**config.mk**
```make
export PLATFORM = ihp-sg13g2
export DESIGN_NAME = mux157_arbiter_flat
export DESIGN_NICKNAME = d
export VERILOG_FILES = /design/src/rtl/mux157_arbiter_pkg.sv /design/src/rtl/mux157_arbiter_if.sv /design/src/rtl/mux157_arbiter_timer.sv /design/src/rtl/mux157_arbiter.sv /design/src/flat_wrapper.sv
export SDC_FILE = /design/constraint.sdc
export NUM_CORES = 1
export LEC_CHECK = 0
export BUFFER_PORTS_ARGS = -buffer_cell sg13g2_buf_2
export CORE_AREA = 25 25 88 91
export DETAILED_ROUTE_END_ITERATION = 7
export DIE_AREA = 0 0 113 116
export PLACE_DENSITY = 0.43
export SETUP_SLACK_MARGIN = 0.5
export SLEW_MARGIN = 10
export SYNTH_ARGS = -nofsm -noshare
export SYNTH_HDL_FRONTEND = slang
export SYNTH_SLANG_ARGS = --single-unit
```
**constraint.sdc**
```tcl
create_clock -name clk -period 2.05 [get_ports clk]
set_clock_uncertainty 0.1 [all_clocks]
set_input_delay 0.3075 -clock clk [delete_from_list [all_inputs] [get_ports clk]]
set_output_delay 0.3075 -clock clk [all_outputs]
set_load 0.01 [all_outputs]
```
**src/rtl/mux157_arbiter_pkg.sv**
```systemverilog
// Shared types and helpers for the 74157 mux arbiter: FSM states, winner
// selection and timer sizing.
package mux157_arbiter_pkg;

  typedef enum logic [1:0] {
    IDLE   = 2'd0,
    SELECT = 2'd1,
    SETTLE = 2'd2,
    GRANT  = 2'd3
  } state_t;

  // A lone requester always wins; a tie goes to whoever was not served last.
  function automatic logic next_winner(input logic [1:0] req, input logic last);
    logic w;
    case (req)
      2'b01:   w = 1'b0;
      2'b10:   w = 1'b1;
      default: w = ~last;
    endcase
    return w;
  endfunction

  // Wide enough to hold the larger of the two limits, including the hold
  // counter's saturation value itself.
  function automatic int timer_width(input int settle_cycles, input int max_hold);
    int m;
    m = (settle_cycles > max_hold) ? settle_cycles : max_hold;
    if (m < 2) m = 2;
    return $clog2(m + 1);
  endfunction

endpackage

```
**src/rtl/mux157_arbiter_if.sv**
```systemverilog
// Requester/mux-side bundle of the arbiter: request levels in, grants and
// mux control pins out.
interface mux157_arbiter_if;
  logic [1:0] req;
  logic [1:0] gnt;
  logic       sel;
  logic       _en;
  logic       busy;

  modport master (output req, input gnt, input sel, input _en, input busy);
  modport slave  (input req, output gnt, output sel, output _en, output busy);
endinterface

```
**src/rtl/mux157_arbiter_timer.sv**
```systemverilog
// Loadable up-counter with clear, enable, saturation and a terminal compare
// that stays true once the terminal value has been reached.
module arb_timer #(
  parameter int W = 2
) (
  input  logic         clk,
  input  logic         reset,
  input  logic         clear,
  input  logic         load,
  input  logic [W-1:0] load_val,
  input  logic         en,
  input  logic [W-1:0] term_val,
  input  logic [W-1:0] sat_val,
  output logic         term_hit
);

  logic [W-1:0] count_reg;

  always_ff @(posedge clk) begin
    if (reset || clear) begin
      count_reg <= '0;
    end else if (load) begin
      count_reg <= load_val;
    end else if (en && (count_reg != sat_val)) begin
      count_reg <= count_reg + W'(1);
    end
  end

  assign term_hit = (count_reg >= term_val);

endmodule

```
**src/rtl/mux157_arbiter.sv**
```systemverilog
// Round-robin arbiter for one shared 74157 mux: S only moves while /E is
// high, and a grant is issued only after a programmable settle time.
module mux157_arbiter
  import mux157_arbiter_pkg::*;
#(
  parameter int SETTLE_CYCLES = 2,
  parameter int MAX_HOLD      = 0
) (
  input  logic              clk,
  input  logic              reset,
  mux157_arbiter_if.slave   bus
);

  localparam int CNT_W = timer_width(SETTLE_CYCLES, MAX_HOLD);
  localparam logic [CNT_W-1:0] SETTLE_TERM = CNT_W'((SETTLE_CYCLES > 0) ? SETTLE_CYCLES - 1 : 0);
  localparam logic [CNT_W-1:0] HOLD_TERM   = CNT_W'((MAX_HOLD > 0) ? MAX_HOLD - 1 : 0);
  localparam logic [CNT_W-1:0] HOLD_SAT    = CNT_W'(MAX_HOLD);

  state_t     state_reg, state_next;
  logic [1:0] gnt_reg, gnt_next;
  logic       sel_reg, sel_next;
  logic       en_n_reg, en_n_next;
  logic       last_reg, last_next;
  logic       busy_reg;
  logic       settle_hit;
  logic       hold_hit;
  logic       w;

  // The current winner is whatever S already points at.
  assign w = sel_reg;

  arb_timer #(.W(CNT_W)) u_settle (
    .clk      (clk),
    .reset    (reset),
    .clear    (state_reg != SETTLE),
    .load     (1'b0),
    .load_val ('0),
    .en       (1'b1),
    .term_val (SETTLE_TERM),
    .sat_val  (SETTLE_TERM),
    .term_hit (settle_hit)
  );

  arb_timer #(.W(CNT_W)) u_hold (
    .clk      (clk),
    .reset    (reset),
    .clear    (state_reg != GRANT),
    .load     (1'b0),
    .load_val ('0),
    .en       (1'b1),
    .term_val (HOLD_TERM),
    .sat_val  (HOLD_SAT),
    .term_hit (hold_hit)
  );

  always_ff @(posedge clk) begin
    if (reset) begin
      state_reg <= IDLE;
      gnt_reg   <= 2'b00;
      sel_reg   <= 1'b0;
      en_n_reg  <= 1'b1;
      last_reg  <= 1'b1;
      busy_reg  <= 1'b0;
    end else begin
      state_reg <= state_next;
      gnt_reg   <= gnt_next;
      sel_reg   <= sel_next;
      en_n_reg  <= en_n_next;
      last_reg  <= last_next;
      busy_reg  <= (state_next != IDLE);
    end
  end

  always_comb begin
    state_next = state_reg;
    gnt_next   = gnt_reg;
    sel_next   = sel_reg;
    en_n_next  = en_n_reg;
    last_next  = last_reg;

    case (state_reg)
      IDLE: begin
        if (bus.req != 2'b00) begin
          sel_next   = next_winner(bus.req, last_reg);
          state_next = SELECT;
        end
      end

      SELECT: begin
        if (!bus.req[w]) begin
          state_next = IDLE;
        end else if (SETTLE_CYCLES == 0) begin
          en_n_next  = 1'b0;
          gnt_next   = w ? 2'b10 : 2'b01;
          state_next = GRANT;
        end else begin
          en_n_next  = 1'b0;
          state_next = SETTLE;
        end
      end

      SETTLE: begin
        if (!bus.req[w]) begin
          en_n_next  = 1'b1;
          state_next = IDLE;
        end else if (settle_hit) begin
          gnt_next   = w ? 2'b10 : 2'b01;
          state_next = GRANT;
        end
      end

      GRANT: begin
        // Release and preemption produce the same outputs, so one path serves both.
        if (!bus.req[w] || ((MAX_HOLD > 0) && hold_hit && bus.req[~w])) begin
          gnt_next   = 2'b00;
          en_n_next  = 1'b1;
          last_next  = w;
          state_next = IDLE;
        end
      end

      default: begin
        gnt_next   = 2'b00;
        en_n_next  = 1'b1;
        state_next = IDLE;
      end
    endcase
  end

  assign bus.gnt  = gnt_reg;
  assign bus.sel  = sel_reg;
  assign bus._en  = en_n_reg;
  assign bus.busy = busy_reg;

endmodule

```
**src/flat_wrapper.sv**
```systemverilog
// flat-port wrapper written by rule: the top's interface ports become plain ports
module mux157_arbiter_flat import mux157_arbiter_pkg::*;
#(
  parameter int SETTLE_CYCLES = 2,
  parameter int MAX_HOLD      = 0
)
  (clk, reset, bus_req, bus_gnt, bus_sel, bus__en, bus_busy);
  mux157_arbiter_if bus_i ();
  input  logic clk;
  input  logic reset;
  input wire logic [$bits(bus_i.req)-1:0] bus_req;
  output wire logic [$bits(bus_i.gnt)-1:0] bus_gnt;
  output wire logic [$bits(bus_i.sel)-1:0] bus_sel;
  output wire logic [$bits(bus_i._en)-1:0] bus__en;
  output wire logic [$bits(bus_i.busy)-1:0] bus_busy;
  assign bus_i.req = bus_req;
  assign bus_gnt = bus_i.gnt;
  assign bus_sel = bus_i.sel;
  assign bus__en = bus_i._en;
  assign bus_busy = bus_i.busy;
  mux157_arbiter #(.SETTLE_CYCLES(SETTLE_CYCLES), .MAX_HOLD(MAX_HOLD)) u_core (.clk(clk), .reset(reset), .bus(bus_i));
endmodule
```
Yosys cells after proc, flatten, opt, wreduce, memory -nomap -nowiden
Cells that the tools add are included.
- register bits: 10
- output and inout port bits: 5
- add/sub/neg operators: 1
- magnitude comparators: 2
- equality and inequality tests: 12
- muxes and demuxes: 17
- bitwise logic cells: 2
- reductions and logical operators: 11
- operators with widths (kind ; number):
    2-bit two-way mux ; 9
    2-bit by 1-bit != test with 1-bit output, second input constant ; 4
    2-bit one-hot mux with 4 select lines ; 1
    2-bit nonzero test ; 4
    2-bit equality test, second input constant ; 3
    2-bit != test, second input constant ; 3
    2-bit by 1-bit equality test with 1-bit output, second input constant ; 2
    1-bit two-way mux ; 4
    1-bit one-hot mux with 2 select lines ; 2
    2-bit one-hot mux with 2 select lines ; 1
    2-bit AND reduction ; 2
    4-bit AND reduction ; 1
    3-bit AND reduction ; 1
    2-bit by 1-bit adder with 2-bit output, second input constant ; 1
    2-bit by 1-bit greater-or-equal comparator with 1-bit output, second input constant ; 1
    2-bit zero test ; 1
    1-bit by 2-bit less-than comparator with 1-bit output, second input constant ; 1
    1-bit inverter ; 2
    2-bit OR reduction ; 1
    1-bit logical OR ; 1

Depth between registers and ports, before layout
Gate-level depths: netlist (run 1).
- depth after elaboration: 5
- gate-level depth with buffers: 5
- mapped depth without buffers: 4

Modules after synthesis
A second synthesis (run 1) with hierarchy kept.
- cells, all modules: 83
- area, all modules: 1168.4 um^2
- modules (own cells, without submodules) (module ; times used ; cells each ; area an instance (um^2)):
    mux157_arbiter ; 1 ; 57 ; 829.2
    arb_timer ; 1 ; 26 ; 339.3

Worst setup path before layout (run 1)
OpenSTA, ideal clock, no wires.
- path kind: register to register
- from: reg u_core.sel_reg (netlist: u_core.bus.sel)
- to: reg u_core.gnt_reg[0] (netlist: u_core.bus.gnt[0])
- arrival: 0.723 ns
- path slack: 1.106 ns
- cell stages (with the launch flop): 6
- buffers on the path: 1
- clock period less this slack: 0.944 ns
- path through: dfrbpq_1 > buf_8 > mux2_2 > or2_2 > nand3_1 > a21oi_2
- longest elaborated chain between the ends: 4
- ends and longest elaborated chain (what ; line ; source):
    start: declaration ; mux157_arbiter.sv:21 ; logic sel_reg, sel_next;
    start signal: assignment ; mux157_arbiter.sv:67 ; sel_reg <= sel_next;
    1-bit two-way mux (implied by the code) / 2-bit two-way mux (equally long branches) ; mux157_arbiter.sv:103, mux157_arbiter.sv:114, mux157_arbiter.sv:107 ;
    1-bit two-way mux (implied by the code) / 2-bit two-way mux (equally long branches) ; mux157_arbiter.sv:103, mux157_arbiter.sv:114, mux157_arbiter.sv:106 ;
    2-bit != test (no source line), or another cell as far along ; - ;
    4-bit AND reduction (no source line) / 2-bit one-hot mux with 2 select lines (equally long branches) ; - ;
    end signal: assignment ; mux157_arbiter.sv:66 ; gnt_reg <= gnt_next;
    end: declaration ; mux157_arbiter.sv:20 ; logic [1:0] gnt_reg, gnt_next;
Several ways; a longest one is shown, not always the timed one. The select of a mux whose other input is x is not followed.
A chain may end at the register's enable or synchronous reset.

Worst setup path in the final report (run 1)
Ends and elaborated chain as after synthesis.

==> results.toml, run 1 <==
[synthesis]
ys_types = 20
netlist_area_um2 = 914.5
seq_area_frac_synth = 0.5357
synth_top_area_share = 0.5357
synthCells = 55
yosysWarnings = 1
yosys_register_bits = 10
synth_area_per_cell_um2 = 16.63
yosys.area.top_type = "dfrbpq_1"
ys_top_cells_by_area = "dfrbpq_1 (54%), a21oi_1 (6.0%), o21ai_1 (5.0%), nand3_1 (4.0%), inv_1 (3.0%)"

[timing]
period_share = 0.5207
rsz0062_at_grt = "no"
setup-tns-final_ps = 0
fin_crit_ps = 1068
setup_slack_ps = 982.5
hold_viol_final = 0
finalMaxSlewViolations = 0
slew_headroom = 0.9420
whs_ps = 167.9
finalSetupViolCount = 0
tightestPinTransition_ps = 145.6
fmax_mhz = 936.7
fanout_violations = 0

[layout]
nets = 81
fillCellCount = 288
diodes = 0
layout_commonest_cell = "buf_2"
area_growth_pct = 16.27
finish.utilization = 0.2652
drive_above_1_share = 0.1867
final_area_um2 = 1063
layout_common_cells = "buf_2 (11), dfrbpq_1 (10), tiehi (10)"

[power_and_ir_drop]
vdd_ir_drop_max_v = 0.001346
power.density_nw_per_um2 = 356.5
leakage_nw = 184.4

[hold_path]
min_to = "u_core.u_settle.count_reg[1]"
hold_start = "u_core.u_settle.count_reg[0]"
hp-class = "flip-flop to flip-flop"
hold_depth = 1

[setup_path]
ff2ff_path_depth = 5
critPathKind = "flip-flop to flip-flop"
cp.arrival_ps = 1010
cpPeakStageDelay_ps = 230
startpoint_type = "flip-flop"
cp-end-kind = "flip-flop"
path_depth = 5
path_cells = "buf_1 -> mux2_2 -> or2_2 -> nand3_1 -> a21oi_2"
crit_path_max_fanout = 8
timing.rr.end = "u_core.bus.gnt[0]"
reg2reg_from = "u_core.bus.sel"
rrSetupSlack_ps = 980
required_ps = 2000
path_buf_inv = 1
critPathTopFamily = "multiplexers"
slowest_stage = "mux2_2"

[place]
placed_area_um2 = 1036
place_ws_ps = 964.8
numPortBuffers = 8
dp_hpwl_um = 1202
place_congestion = 0.4771

[global_route]
antenna_found_initial = 0
grt_max_degree = 9
grt_overflow = 0
grt_pass1_wl_um = 2556
grt_pass1_vias = 434
grtUsageTotal = 0.01832

[drt]
postRouteAntennaNets = 0
wl_metal3_um = 680
drt-pass1-iter-count = 2
vias = 404
wl_per_cell_um = 20.60
drc_errors = 0
via_per_inst = 5.387
wirelength_um = 1545
wl_metal4_um = 0
metal2Wirelength_um = 864
drt_iter0_drc = 45

[floorplan]
core_region_area_um2 = 4010
chipHeight_um = 116
pin_count = 9
die_w_um = 113
start_util = 0.2281
rows = 17
taps = 0
fp.dieArea_um2 = 13110

[clock_tree]
cts.sinks = 10
clk_path_buf_depth = 2
cts_tree = "done"
clock_latency_ps = 160
cts_resized = 0
cts.clk_slew.worst_paths_ps = 60
root_buffer = "buf_2"
post-cts-setup-buffer-count = 0
cts_buffers = 3
cts_hold_buf = 0
cts-htree-levels = 1

[run_status]
outcome = "finished clean"

[run]
drv_cap = 0
==> logic make-up (layout without fill, tap and decap cells) <==
group | count (synthesis) | count (layout) | synth area share
AO/OA/AOI/OAI | 15 | 15 | 0.1666
buffers and inverters | 6 | 17 | 0.05556
flip-flops | 10 | 10 | 0.5357
multiplexers | 1 | 1 | 0.02183
other | 1 | 10 | 0.007937
AND/OR/NAND/NOR | 22 | 22 | 0.2123
==> cell usage after synthesis <==
cell,n
or2_1,3
a21oi_1,6
buf_8,1
nand2b_1,2
nand2_1,3
tiehi,1
dfrbpq_1,10
nand4_1,1
nor3_1,3
a221oi_1,1
a21oi_2,1
a22oi_1,1
a21o_1,1
nand3_1,4
nor2_1,2
mux2_2,1
o21ai_1,5
nor2b_1,3
or2_2,1
inv_1,5
==> cell type report <==
cell class,instances,area (um2),area share
multi-input combinational,38,366.5,0.3447
inverter,5,27.22,0.02560
tie,10,72.58,0.06826
timing repair buffer,9,79.83,0.07509
clock buffer,3,27.22,0.02560
sequential,10,489.9,0.4608
==> layer usage <==
metal | vias up | GRT usage | part of all wire
Metal5 | - | 0 | 0
Metal4 | 0 | 0 | 0
Metal2 | 178 | 0.04395 | 0.56
Metal1 | 226 | - | -
Metal3 | 0 | 0.03052 | 0.44
==> report_power, final <==
part           internal [mW]  switching, mW
sequential             0.270        0.00481
clock                 0.0291         0.0395
combinational         0.0148         0.0207
total                  0.314         0.0650
==> per-stage QoR <==
stage,total power [mW],instances
after floorplan,0.3032,64
after global placement,0.3145,72
after detailed placement,0.3143,72
after CTS,0.3832,75
after global routing,0.3956,75
final,0.3790,75
==> worst max-delay path by stage <==
stage | start | to
floorplan | u_core.bus.sel | u_core.bus.gnt[0]
global placement | bus_req[1] | u_core.bus.gnt[0]
detailed placement | bus_req[1] | u_core.bus.gnt[0]
CTS | u_core.bus.sel | u_core.bus.gnt[0]
global route | u_core.bus.sel | u_core.bus.gnt[0]
finish | u_core.bus.sel | u_core.bus.gnt[0]
Power figures use the tool's default switching activity.
==> run 2, diff against run 1 <==
clock period = 1 ns   (was 2.05 ns; I/O delays follow)
==> run 2 against run 1 <==
Combinational power rose to 3.1 times the previous value. Count of clock-buffer cells in the layout rose by 1. Largest power group unchanged. Die area did not move.
==> results.toml, run 2 (synthesis gave the netlist of run 1 again) <==
[timing]
slew_headroom = 0.9533
rsz0062_at_grt = "yes"
fmax_mhz = 1109
hold_viol_final = 0
finalMaxSlewViolations = 0
fanout_violations = 0
finalSetupViolCount = 0
fin_crit_ps = 901.6
period_share = 0.9016
whs_ps = 48.07
tightestPinTransition_ps = 117.2
setup-tns-final_ps = 0

[layout]
area_growth_pct = 37.90
finish.utilization = 0.3145
nets = 94
diodes = 0
layout_commonest_cell = "buf_2"
final_area_um2 = 1261
fillCellCount = 281
seq_area_um2 = 495.3
drive_above_1_share = 0.3708
multi_input_area_um2 = 419.1
layout_common_cells = "buf_2 (14), buf_1 (10), tiehi (10)"
fin_cells = 89

[drt]
via_per_inst = 5.079
drc_errors = 0
postRouteAntennaNets = 0
wirelength_um = 1802
wl_per_cell_um = 20.25
drt-pass1-iter-count = 4
vias = 452
drt_iter0_drc = 50

[floorplan]
start_util = 0.2281
die_w_um = 113
rows = 17
core_region_area_um2 = 4010
pin_count = 9
chipHeight_um = 116
taps = 0
fp.dieArea_um2 = 13110

[setup_path]
cpPeakStageDelay_ps = 210
crit_path_max_fanout = 3
path_cells = "mux2_2 -> nand3_1 -> or2_1 -> a21oi_2"
critPathTopFamily = "simple AND/OR/NAND/NOR gates"
critPathKind = "flip-flop to flip-flop"
cp.arrival_ps = 850
path_buf_inv = 0
required_ps = 950
slowest_stage = "dfrbpq_2"
cp-end-kind = "flip-flop"
startpoint_type = "flip-flop"

[clock_tree]
cts_tree = "done"
cts_buffers = 3
cts.clk_slew.worst_paths_ps = 70
clk_path_buf_depth = 2
cts.sinks = 10
clock_latency_ps = 170
cts-htree-levels = 1
cts_hold_buf = 0
root_buffer = "buf_2"

[run_status]
outcome = "finished clean"

[run]
drv_cap = 0

[global_route]
grt_overflow = 0
grt_pass1_wl_um = 2851
grt_max_degree = 9
grtUsageTotal = 0.02043
antenna_found_initial = 0
grt_pass1_vias = 474

[place]
place_congestion = 0.4701
placed_area_um2 = 1060
numPortBuffers = 8
dp_cells = 73
dp_hpwl_um = 1243

[hold_path]
hp-class = "input port to flip-flop"

[power_and_ir_drop]
vdd_ir_drop_max_v = 0.002960
leakage_nw = 175.6
power.density_nw_per_um2 = 665.3
## run 2: power by group
group | internal, mW | total (mW) | switching, mW
Sequential | 0.555 | 0.566 | 0.0111
Combinational | 0.0541 | 0.109 | 0.0550
Clock | 0.0711 | 0.164 | 0.0928
## run 2: final timing paths
path	start	end	slack (ps)	depth (start not counted)
max	u_core.bus.sel	u_core.bus.gnt[0]	100	4
min	reset	u_core.bus.gnt[0]	50	2
max reg2reg	u_core.bus.sel	u_core.bus.gnt[0]	100	4
min reg2reg	u_core.u_settle.count_reg[0]	u_core.u_settle.count_reg[1]	190	1
## run 2: per-layer routing
metal	vias up	routed length, um	GRT usage
Metal1	254	-	-
Metal2	186	1018	0.04817
Metal3	9	765	0.03471
Metal4	3	12	0
Metal5	-	6	0
## run 2: final cells by class
class                      instances  area share
clock buffer                       4     0.02734
inverter                           5     0.02158
multi-input combinational         38      0.3324
sequential                        10      0.3928
tie                               10     0.05755
timing repair buffer              22      0.1683
## run 2: stage by stage
step           total power, mW  setup slack (ps)
2_1_floorplan           0.6273             95.70
3_3_place_gp            0.6512             106.1
3_5_place_dp            0.6509             92.51
4_1_cts                 0.8322             94.40
5_1_grt                 0.8730             62.24
6_report                0.8390             98.44
## run 2: repair_timing
| action | CTS | global route |
|---|---|---|
| setup buffers | 8 | 4 |
| endpoints found under the setup margin | 15 | 15 |
| gates resized for setup | 7 | 6 |
| pin swaps | 7 | 9 |
==> run 3, diff against run 2 <==
SETUP_SLACK_MARGIN = not set   (was 0.5)
==> run 3 against run 2 <==
Sequential power barely moved. Global-route usage fell by 0.26 points. Clock power fell by 13%. Total power fell by 6.9%. Via count fell by 9.5%. Hold slack improved by 23 ps. Critical path type unchanged. Largest cell class unchanged. Largest power group unchanged.
==> results.toml, run 3 (synthesis gave the netlist of run 1 again) <==
[timing]
finalSetupViolCount = 0
slew_headroom = 0.9474
setup_slack_ps = 55.26
fmax_mhz = 1058
tightestPinTransition_ps = 131.9
fin_crit_ps = 944.7
hold_viol_final = 0
finalMaxSlewViolations = 0
period_share = 0.9447
fanout_violations = 0

[hold_path]
hp-class = "input port to flip-flop"

[setup_path]
path_cells = "mux2_2 -> nand3_1 -> buf_1 -> nand3_1 -> a21oi_1"
critPathKind = "flip-flop to flip-flop"
cpPeakStageDelay_ps = 220
crit_path_max_fanout = 4
startpoint_type = "flip-flop"
cp-end-kind = "flip-flop"
required_ps = 940
cp.arrival_ps = 880
critPathTopFamily = "flip-flops"
cpMostUsedCell = "nand3_1"
slowest_stage = "dfrbpq_2"
path_buf_inv = 1

[global_route]
grt_max_degree = 9
metal3_usage = 0.03135
grt_busiest_layer = "Metal2"
antenna_found_initial = 0
grt_pass1_vias = 406
grt_overflow = 0
grt_use_metal4 = 0
metal2_usage = 0.04079
grt_pass1_wl_um = 2448
grtUsageTotal = 0.01785

[layout]
drive_above_1_share = 0.2051
area_growth_pct = 19.05
fillCellCount = 289
multi_input_area_um2 = 366.5
layout_commonest_cell = "buf_2"
diodes = 0
seq_area_um2 = 493.5
nets = 84
layout_common_cells = "buf_2 (11), tiehi (10), dfrbpq_1 (8)"

[clock_tree]
clk_path_buf_depth = 2
cts_tree = "done"
cts_hold_buf = 0
cts.sinks = 10
root_buffer = "buf_2"
cts_buffers = 3
cts.clk_slew.worst_paths_ps = 60
cts-htree-levels = 1
clock_latency_ps = 160

[floorplan]
chipHeight_um = 116
core_region_area_um2 = 4010
rows = 17
die_w_um = 113
pin_count = 9
taps = 0
start_util = 0.2281
fp.dieArea_um2 = 13110

[power_and_ir_drop]
leakage_nw = 182.6
power.density_nw_per_um2 = 717.2
vdd_ir_drop_max_v = 0.001987
power_mw = 0.7808

[drt]
drt-pass1-iter-count = 4
via_per_inst = 5.244
postRouteAntennaNets = 0
drt_iter0_drc = 20
vias = 409
wl_per_cell_um = 20.44
drc_errors = 0
wirelength_um = 1594

[run_status]
outcome = "finished clean"

[place]
dp_hpwl_um = 1247
place_congestion = 0.4765
numPortBuffers = 8
place_ws_ps = 56.45

[run]
drv_cap = 0
## run 3: cell count changes in the layout (fill, tap and decap cells not counted), moves of 3 or more
cell	previous run	this run
a21oi_1	3	6
a21oi_2	4	1
buf_1	10	4
buf_2	14	11
nand2_1	0	3
nand2_2	3	0
## run 3: metrics by stage
stage / setup TNS (ps) / hold WS [ps] / utilization / cells / cell area (um2)
2_1_floorplan: 0 / 99.90 / - / 64 / 979.8
3_3_place_gp: 0 / 161.8 / 0.2620 / 74 / 1051
3_5_place_dp: 0 / 162.3 / 0.2620 / 74 / 1051
4_1_cts: 0 / 58.87 / 0.2688 / 77 / 1078
5_1_grt: -16.79 / 62.65 / 0.2715 / 78 / 1089
6_report: 0 / 70.88 / 0.2715 / 78 / 1089
## run 3: path summary, 6_finish.rpt
path | start | to | slack (ps) | depth (start not counted)
worst max-delay path | u_core.bus.sel | u_core.bus.gnt[1] | 60 | 5
worst min-delay path | reset | u_core.bus.gnt[0] | 70 | 2
worst max register to register | u_core.bus.sel | u_core.bus.gnt[1] | 60 | 5
worst min register to register | u_core.u_settle.count_reg[0] | u_core.u_settle.count_reg[1] | 170 | 1
## run 3: layout make-up
| class | instances | share of cell area |
|---|---|---|
| tie cells | 10 | 0.06667 |
| multi-input cells | 38 | 0.3367 |
| flip-flops and latches | 10 | 0.4533 |
| clock buffers | 3 | 0.02500 |
| inverters | 5 | 0.02500 |
| repair buffers | 12 | 0.09333 |
## run 3: where the power goes
group	internal, mW	switching (mW)
Clock	0.0598	0.0819
Sequential	0.554	0.00994
Combinational	0.0320	0.0426
## run 3: timing repair
item                       CTS  global route
gates resized for setup      0             2
setup endpoints to repair    0             1
setup buffers                0             1
## run 3: per-layer routing
| layer | vias to the layer above | routed length (um) |
|---|---|---|
| Metal5 | - | 0 |
| Metal4 | 0 | 23 |
| Metal3 | 5 | 687 |
| Metal2 | 172 | 882 |
| Metal1 | 232 | - |
## run 3: worst reg2reg max path, stage delays in order, from the launching register on
cell	delay (ps)
dfrbpq_2	220
mux2_2	200
nand3_1	80
buf_1	80
nand3_1	70
a21oi_1	80
